$ cat src/rtl/axilite4_regfile_slave.sv
// axilite4_regfile_slave: AXI-Lite 4 slave exposing NUM_REGS read/write
// registers, with SLVERR on misaligned or out-of-range accesses and a flat
// register output bus for downstream logic.
// Optional feature macro: AXIL_STRB_EN (adds writeData_strb byte-lane enables).
module axilite4_regfile_slave #(
    parameter int ADDR_W   = 32,
    parameter int DATA_W   = 32,
    parameter int NUM_REGS = 16
) (
    input  logic                         clk,
    input  logic                         rst,
    // read address channel
    input  logic [ADDR_W-1:0]            readAddr_addr,
    input  logic                         readAddr_valid,
    output logic                         readAddr_ready,
    // read data channel
    output logic [DATA_W-1:0]            readData_data,
    output logic [1:0]                   readData_resp,
    output logic                         readData_valid,
    input  logic                         readData_ready,
    // write address channel
    input  logic [ADDR_W-1:0]            writeAddr_addr,
    input  logic                         writeAddr_valid,
    output logic                         writeAddr_ready,
    // write data channel
    input  logic [DATA_W-1:0]            writeData_data,
`ifdef AXIL_STRB_EN
    input  logic [DATA_W/8-1:0]          writeData_strb,
`endif
    input  logic                         writeData_valid,
    output logic                         writeData_ready,
    // write response channel
    output logic [31:0]                  writeResp_msg,
    output logic                         writeResp_valid,
    input  logic                         writeResp_ready,
    // flattened register bank
    output logic [NUM_REGS*DATA_W-1:0]   regs_out
);

    localparam int BYTES = DATA_W / 8;
    localparam int OFF_W = $clog2(BYTES);
    localparam logic [1:0] RESP_OKAY   = 2'b00;
    localparam logic [1:0] RESP_SLVERR = 2'b10;

    typedef enum logic {R_IDLE, R_DATA} r_state_t;
    typedef enum logic {W_IDLE, W_RESP} w_state_t;

    // An access hits a register only when word-aligned and inside the bank.
    function automatic logic addr_ok(input logic [ADDR_W-1:0] a);
        return ((a >> OFF_W) < ADDR_W'(NUM_REGS)) && (a[OFF_W-1:0] == '0);
    endfunction

    // ------------------------------------------------------------------
    // Read path
    // ------------------------------------------------------------------
    r_state_t              r_state_q, r_state_d;
    logic [DATA_W-1:0]     rdata_q;
    logic [1:0]            rresp_q;
    logic [ADDR_W-1:0]     rd_idx;
    logic [DATA_W-1:0]     rd_word;
    logic                  ar_hs;

    assign rd_idx = readAddr_addr >> OFF_W;
    assign ar_hs  = (r_state_q == R_IDLE) && readAddr_valid;

    // Select the addressed register from the flat bus (pre-edge value, so a
    // read captured in a write's commit cycle sees the old contents).
    always_comb begin
        rd_word = '0;
        for (int i = 0; i < NUM_REGS; i++) begin
            if (rd_idx == ADDR_W'(i)) begin
                rd_word = regs_out[i*DATA_W +: DATA_W];
            end
        end
    end

    // Read FSM state register.
    always_ff @(posedge clk or posedge rst) begin
        if (rst) begin
            r_state_q <= R_IDLE;
        end else begin
            r_state_q <= r_state_d;
        end
    end

    // Read FSM next-state logic.
    always_comb begin
        r_state_d = r_state_q;
        case (r_state_q)
            R_IDLE:  if (readAddr_valid) r_state_d = R_DATA;
            R_DATA:  if (readData_ready) r_state_d = R_IDLE;
            default: r_state_d = R_IDLE;
        endcase
    end

    // Read FSM outputs, decoded from state only.
    always_comb begin
        readAddr_ready = (r_state_q == R_IDLE);
        readData_valid = (r_state_q == R_DATA);
    end

    // Capture read data and response at the address handshake; held until consumed.
    always_ff @(posedge clk or posedge rst) begin
        if (rst) begin
            rdata_q <= '0;
            rresp_q <= RESP_OKAY;
        end else if (ar_hs) begin
            rdata_q <= addr_ok(readAddr_addr) ? rd_word : '0;
            rresp_q <= addr_ok(readAddr_addr) ? RESP_OKAY : RESP_SLVERR;
        end
    end

    assign readData_data = rdata_q;
    assign readData_resp = rresp_q;

    // ------------------------------------------------------------------
    // Write path
    // ------------------------------------------------------------------
    w_state_t              w_state_q, w_state_d;
    logic                  aw_held_q, w_held_q;
    logic [ADDR_W-1:0]     awaddr_q;
    logic [DATA_W-1:0]     wdata_q;
    logic [1:0]            bresp_q;
    logic                  aw_hs, w_hs, commit, wr_ok;
    logic [ADDR_W-1:0]     wr_addr, wr_idx;
    logic [DATA_W-1:0]     wr_data, wr_mask;

    assign aw_hs   = (w_state_q == W_IDLE) && writeAddr_valid && !aw_held_q;
    assign w_hs    = (w_state_q == W_IDLE) && writeData_valid && !w_held_q;
    // Commit as soon as both halves are available, held or arriving now.
    assign commit  = (w_state_q == W_IDLE) && (aw_held_q || aw_hs) && (w_held_q || w_hs);
    assign wr_addr = aw_held_q ? awaddr_q : writeAddr_addr;
    assign wr_data = w_held_q ? wdata_q : writeData_data;
    assign wr_idx  = wr_addr >> OFF_W;
    assign wr_ok   = addr_ok(wr_addr);

`ifdef AXIL_STRB_EN
    logic [BYTES-1:0]      wstrb_q;
    logic [BYTES-1:0]      wr_strb;
    assign wr_strb = w_held_q ? wstrb_q : writeData_strb;

    // Strobes are captured alongside the data beat.
    always_ff @(posedge clk or posedge rst) begin
        if (rst) begin
            wstrb_q <= '0;
        end else if (w_hs) begin
            wstrb_q <= writeData_strb;
        end
    end

    for (genvar gi = 0; gi < BYTES; gi++) begin : g_mask
        assign wr_mask[gi*8 +: 8] = {8{wr_strb[gi]}};
    end
`else
    assign wr_mask = '1;
`endif

    // Write FSM state register.
    always_ff @(posedge clk or posedge rst) begin
        if (rst) begin
            w_state_q <= W_IDLE;
        end else begin
            w_state_q <= w_state_d;
        end
    end

    // Write FSM next-state logic.
    always_comb begin
        w_state_d = w_state_q;
        case (w_state_q)
            W_IDLE:  if (commit)          w_state_d = W_RESP;
            W_RESP:  if (writeResp_ready) w_state_d = W_IDLE;
            default: w_state_d = W_IDLE;
        endcase
    end

    // Write FSM outputs, decoded from state and held flags only.
    always_comb begin
        writeAddr_ready = (w_state_q == W_IDLE) && !aw_held_q;
        writeData_ready = (w_state_q == W_IDLE) && !w_held_q;
        writeResp_valid = (w_state_q == W_RESP);
    end

    // Independent AW/W capture, response code, and release after the B handshake.
    always_ff @(posedge clk or posedge rst) begin
        if (rst) begin
            aw_held_q <= 1'b0;
            w_held_q  <= 1'b0;
            awaddr_q  <= '0;
            wdata_q   <= '0;
            bresp_q   <= RESP_OKAY;
        end else begin
            if (aw_hs) begin
                aw_held_q <= 1'b1;
                awaddr_q  <= writeAddr_addr;
            end
            if (w_hs) begin
                w_held_q <= 1'b1;
                wdata_q  <= writeData_data;
            end
            if (commit) begin
                bresp_q <= wr_ok ? RESP_OKAY : RESP_SLVERR;
            end
            if ((w_state_q == W_RESP) && writeResp_ready) begin
                aw_held_q <= 1'b0;
                w_held_q  <= 1'b0;
            end
        end
    end

    assign writeResp_msg = {30'b0, bresp_q};

    // ------------------------------------------------------------------
    // Register bank: one storage word per register, merged by byte mask.
    // ------------------------------------------------------------------
    for (genvar gi = 0; gi < NUM_REGS; gi++) begin : g_reg
        logic [DATA_W-1:0] reg_q;

        // Update this register when an in-range commit targets it.
        always_ff @(posedge clk or posedge rst) begin
            if (rst) begin
                reg_q <= '0;
            end else if (commit && wr_ok && (wr_idx == ADDR_W'(gi))) begin
                reg_q <= (reg_q & ~wr_mask) | (wr_data & wr_mask);
            end
        end

        assign regs_out[gi*DATA_W +: DATA_W] = reg_q;
    end

endmodule

$ cat config.mk
export PLATFORM = asap7
export DESIGN_NAME = axilite4_regfile_slave
export DESIGN_NICKNAME = d
export VERILOG_FILES = /design/src/rtl/axilite4_regfile_slave.sv
export SDC_FILE = /design/constraint.sdc
export NUM_CORES = 2
export LEC_CHECK = 0
export ABC_CLOCK_PERIOD_IN_PS = 1550
export BUFFER_PORTS_ARGS = -buffer_cell BUFx2_ASAP7_75t_R
export CAP_MARGIN = 20
export CORE_ASPECT_RATIO = 0.8
export CORE_MARGIN = 2
export CORE_UTILIZATION = 23
export CORNER = BC
export CTS_BUF_LIST = BUFx4_ASAP7_75t_R BUFx8_ASAP7_75t_R
export CTS_CLUSTER_DIAMETER = 15
export DETAILED_ROUTE_END_ITERATION = 7
export PLACE_DENSITY_LB_ADDON = 0.08
export SYNTH_ARGS = -nofsm -noshare
export SYNTH_HDL_FRONTEND = slang
export SYNTH_SLANG_ARGS = --single-unit
export TNS_END_PERCENT = 20
$ cat constraint.sdc
# times in ps, capacitances in fF
create_clock -name clk -period 1550 [get_ports clk]
set_clock_uncertainty 5 [all_clocks]
set_input_delay 387.5 -clock clk [delete_from_list [all_inputs] [get_ports clk]]
set_output_delay 387.5 -clock clk [all_outputs]
set_load 0.5 [all_outputs]
Yosys cells after proc, flatten, opt, wreduce, memory -nomap -nowiden
Cells that the tools add are included.
{ "word_totals": {"inputBits": 103, "register_bits": 616, "output_inout_bits": 583, "word_cells": 129} }
{ "op_classes": {"n_reduce_logical": 39, "n_eq_ne": 30, "magnitude_cmp": 2, "n_mux": 31, "bitwise": 2} }
{ "ops": {"columns": ["operator", "count"], "rows": [
  ["$mux 32", 19],
  ["$eq 30x4->1 const B", 16],
  ["$eq 30x3->1 const B", 8],
  ["$eq 30x2->1 const B", 4],
  ["$logic_not 32->1", 2],
  ["$eq 30x1->1 const B", 2],
  ["$lt 30x5->1 const B", 2],
  ["$logic_and 1x1->1", 29],
  ["$mux 1", 8],
  ["$logic_not 2->1", 2],
  ["$mux 2", 2],
  ["$pmux 1 s2", 2],
  ["$reduce_bool 2->1", 2],
  ["$logic_not 1->1", 2],
  ["$logic_or 1x1->1", 2],
  ["$not 1->1", 2]
]} }

Logic depth before layout (Yosys ltp)
{ "depth": {"depth_word": 18, "ltp_mapped": 10, "depth_no_buf": 6} }

Least setup slack after synthesis
OpenSTA, ideal clock, no wires.
{ "synth_path": {"kind": "input-to-reg", "startpoint": "in readAddr_addr[5]", "endpoint": "reg rdata_q[30] (netlist: readData_data[30])", "required_ps": 1530.3, "slack_ps": 943.7, "arrival_time_ps": 586.6, "n_path_buf": 3, "setup_ps": 14.7, "path_stages": 9, "path_cell_list": "BUFx2 INVx1 OR4x1 BUFx3 BUFx2 OR4x1 AND4x1 NAND3x1 OA31x2"} }
{ "synth_between": {"elab_chain_cells": 18, "word_cells_on_any_way": 35, "classes_between": "order compare: 1; eq/ne: 15; mux: 17; reduce/logical: 2"} }
{ "synth_rtl": {"columns": ["item", "line", "text"], "rows": [
  ["from (decl)", "13", "input logic [ADDR_W-1:0] readAddr_addr,"],
  ["$logic_not 32->1", "71", "if (rd_idx == ADDR_W'(i)) begin"],
  ["$mux 32 (16 in a row)", "71", null],
  ["$mux 32 (*)", "108", "rdata_q <= addr_ok(readAddr_addr) ? rd_word : '0;"],
  ["to (signal assigned)", "108", null],
  ["to (decl)", "57", "logic [DATA_W-1:0] rdata_q;"]
]} }
Every way passes the cells marked *; elsewhere a longest branch is shown, timed or not.
A chain may end at the register's enable or synchronous reset.

Final worst setup path
{ "layout_path": {"startpoint": "in readAddr_addr[24]", "endpoint": "reg rdata_q[0] (netlist: readData_data[0])"} }
The elaborated chain is that of the path after synthesis.

==> results.md <==
- Clock share of power: 44.0%
- CP max FO: 103
- Tightest Pin Transition: 289.4 ps
- Area Overhead vs Synth: 17.41%
- Highest clock rate: 1.246 GHz
- Pwr Total: 1312 µW
- Net Sw Frac: 38.49%
- Synthesized area per cell: 0.1359 µm²
- Post-CTS Setup Repair Bufs: 0
- Crit path DAT: 859 ps
- Final setup violation count: 0
- Synth Cell Area: 491.3 µm²
- Final Hold Viols: 0
- Vias: 43928
- CTS tree: done
- Share of cells above drive strength 1: 30.61%
- Worst Setup Start Kind: primary input
- Post-Route WL: 25.31 mm
- Primary FF master, synth: DFFASRHQNx1
- Dpl hpwl: 18.20 mm
- Final nets: 4756
- Status: finished clean
- Combinational share of power: 23.3%
- Largest net degree at the start of global routing: 104
- # diodes: 0
- Pins Over Slew Limit: 0
- RSZ-0062 raised after global routing: false
- Most common cell after layout, fill and taps aside: BUFx2
- Hold crit path type: flip-flop to flip-flop
- Initial DRC count: 1130
- Core ar.: 0.002116 mm²
- IO Pins: 686
- Commonest non-fill, non-tap cells in the layout: BUFx2, DFFASRHQNx1, TIEHIx1, INVx1, AO21x1
- H-tree levels: 3
- Num CTS Buffers: 81
- P_int: 806.6 µW
- Synth Warn #: 1
- DRC: 0
- Rel. slew slack: 9.574%
- Crit Path Class: primary input to flip-flop
- Worst-skew pair later-pin latency: 78 ps
- Gr usage total: 11.44%
- TritonCTS Sinks: 614
- Clock-pin transition on the worst setup and hold timing paths: 13 ps
- Switching power: 505.0 µW
- Remaining Overflow, GRT: 0
- Worst IR Drop VDD: 0.8900 mV
- Chip Width: 55.67 µm
- WP data required: 1606 ps
- Routability Congestion: 0.5917
- Input/output buffers: 653
- Chip Height: 45.34 µm
- Final Critical Period: 802.8 ps
- Tcrit/Tclk final: 51.80%
- Via-to-Cell Ratio: 8.508
- Post-Syn Instances: 3614
- Share of synthesized registers carrying an async set or reset: 100.0%
- Drt first pass iters: 4
- Post-route ant nets: 0
- Vias in the first global route: 36203
- CTS Hold Bufs: 0
- Critical Path Sink Type: flip-flop
- Max clock buf depth: 3
- Post-synth cell types: 40
- WL/cell: 4.902 µm
- Post-CTS sizing: 0
- Max cap viols: 0
- Setup tns final: 0 ps
- Power per cell area: 2274 mW/mm²
- Die area: 0.002524 mm²
- CTS root buffer: BUFx8
- Seq/Total Area, Yosys: 47.37%
- Leakage: 0.3130 µW
- Initial Utilization: 23.21%
- Row cnt: 152
- First-pass GRT wire length: 32.52 mm
- Post-synthesis register bit count: 614
- Sequential share of power: 32.7%
worst max-delay path: stages:
cell and delay [ps]:
BUFx2 11, OR4x1 32, OR2x4 46, BUFx3 73, OR4x1 120, OA211x2 71
AND5x1 18, AOI22x1 10
state kept, by name, summed over array words and instances (netlist names):
register,cells
aw_held_q,1
awaddr_q,32
bresp_q,1
g.reg_q,512
readData_data,32
readData_resp,1
readData_valid,1
w_held_q,1
wdata_q,32
writeResp_valid,1
power by group through the flow:
stage,Clock [µW],Sequential [µW],Combinational [µW]
floorplan,0,434,243
global placement,0,437,311
detailed placement,0,437,310
CTS,582,429,310
global route,605,431,322
finish,577,429,306
through the flow:
| step | hold slack, ps | cell area, µm² | util, % | setup WS (ps) | instances |
|---|---|---|---|---|---|
| after floorplan | 33.39 | 519.5 | - | 566.8 | 4258 |
| after global placement | 34.28 | 554.9 | 26.22 | 701.2 | 5024 |
| after detailed placement | 34.70 | 555.2 | 26.23 | 702.6 | 5025 |
| after CTS | 35.13 | 576.0 | 27.22 | 794.3 | 5160 |
| after global routing | 35.95 | 576.8 | 27.26 | 759.4 | 5163 |
| final | 34.67 | 576.8 | 27.26 | 747.2 | 5163 |
cell families (layout without fill, tap and decap cells):
kind of cell           Yosys count  in the layout  synth area share, %
AO/OA/AOI/OAI                 1202           1202                24.85
buffers and inverters          964           1411                11.38
AND/OR/NAND/NOR                832            832                16.37
flip-flops                     614            614                47.37
other                            2            646              0.01781
cells in the mapped netlist (8+ instances only):
master,number,area [µm²]
DFFASRHQNx1,614,232.8
INVx1,568,24.84
AO21x1,556,48.64
OA21x2,382,38.99
BUFx2,340,24.79
AND3x1,285,24.93
OR5x1,142,16.56
OR4x1,96,9.798
NAND2x1,88,7.698
AND4x1,72,7.348
AO21x2,67,6.838
OR3x1,66,5.774
NOR2x1,43,3.762
AOI22x1,40,5.832
AOI21x1,37,4.316
OA211x2,37,4.316
OA33x2,31,4.520
BUFx3,30,2.624
OA222x2,29,5.074
BUFx6f,22,3.208
AND2x2,13,1.137
OR2x2,13,1.137
AND5x1,8,0.9331
layout make-up:
type                    count  area (µm²)
clock buffers             124       20.02
fillers                 10372        1540
well taps                 458       13.36
multi-input cells        2034       203.2
clock inverters            11      0.8165
flip-flops and latches    614       232.8
repair buffers            708       53.52
tie cells                 646       28.26
inverters                 568       24.93
worst paths after layout:
path,from,endpoint,depth (start not counted),slack [ps]
setup / recovery,readAddr_addr[24],readData_data[0]$_DFFE_PP0P_,8,747
hold / removal,wdata_q[26]$_DFFE_PP0P_,wdata_q[26]$_DFFE_PP0P_,1,35
setup reg to reg,aw_held_q$_DFFE_PP0P_,g_reg[6].reg_q[3]$_DFFE_PP0P_,7,957
hold reg to reg,wdata_q[26]$_DFFE_PP0P_,wdata_q[26]$_DFFE_PP0P_,1,35
max in group asynchronous,rst,g_reg[15].reg_q[7]$_DFFE_PP0P_,5,946
min in group asynchronous,rst,g_reg[2].reg_q[22]$_DFFE_PP0P_,2,308
layer usage:
metal | global-route usage, % | up-vias | wire length, µm
M7 | 0 | - | 0
M6 | 0 | 0 | 0
M2 | 25.30 | 26491 | 9708
M1 | - | 13993 | -
M3 | 23.14 | 2862 | 12050
M5 | 2.668 | 0 | 1035
M4 | 4.754 | 582 | 2508
Power figures use the tool's default switching activity.
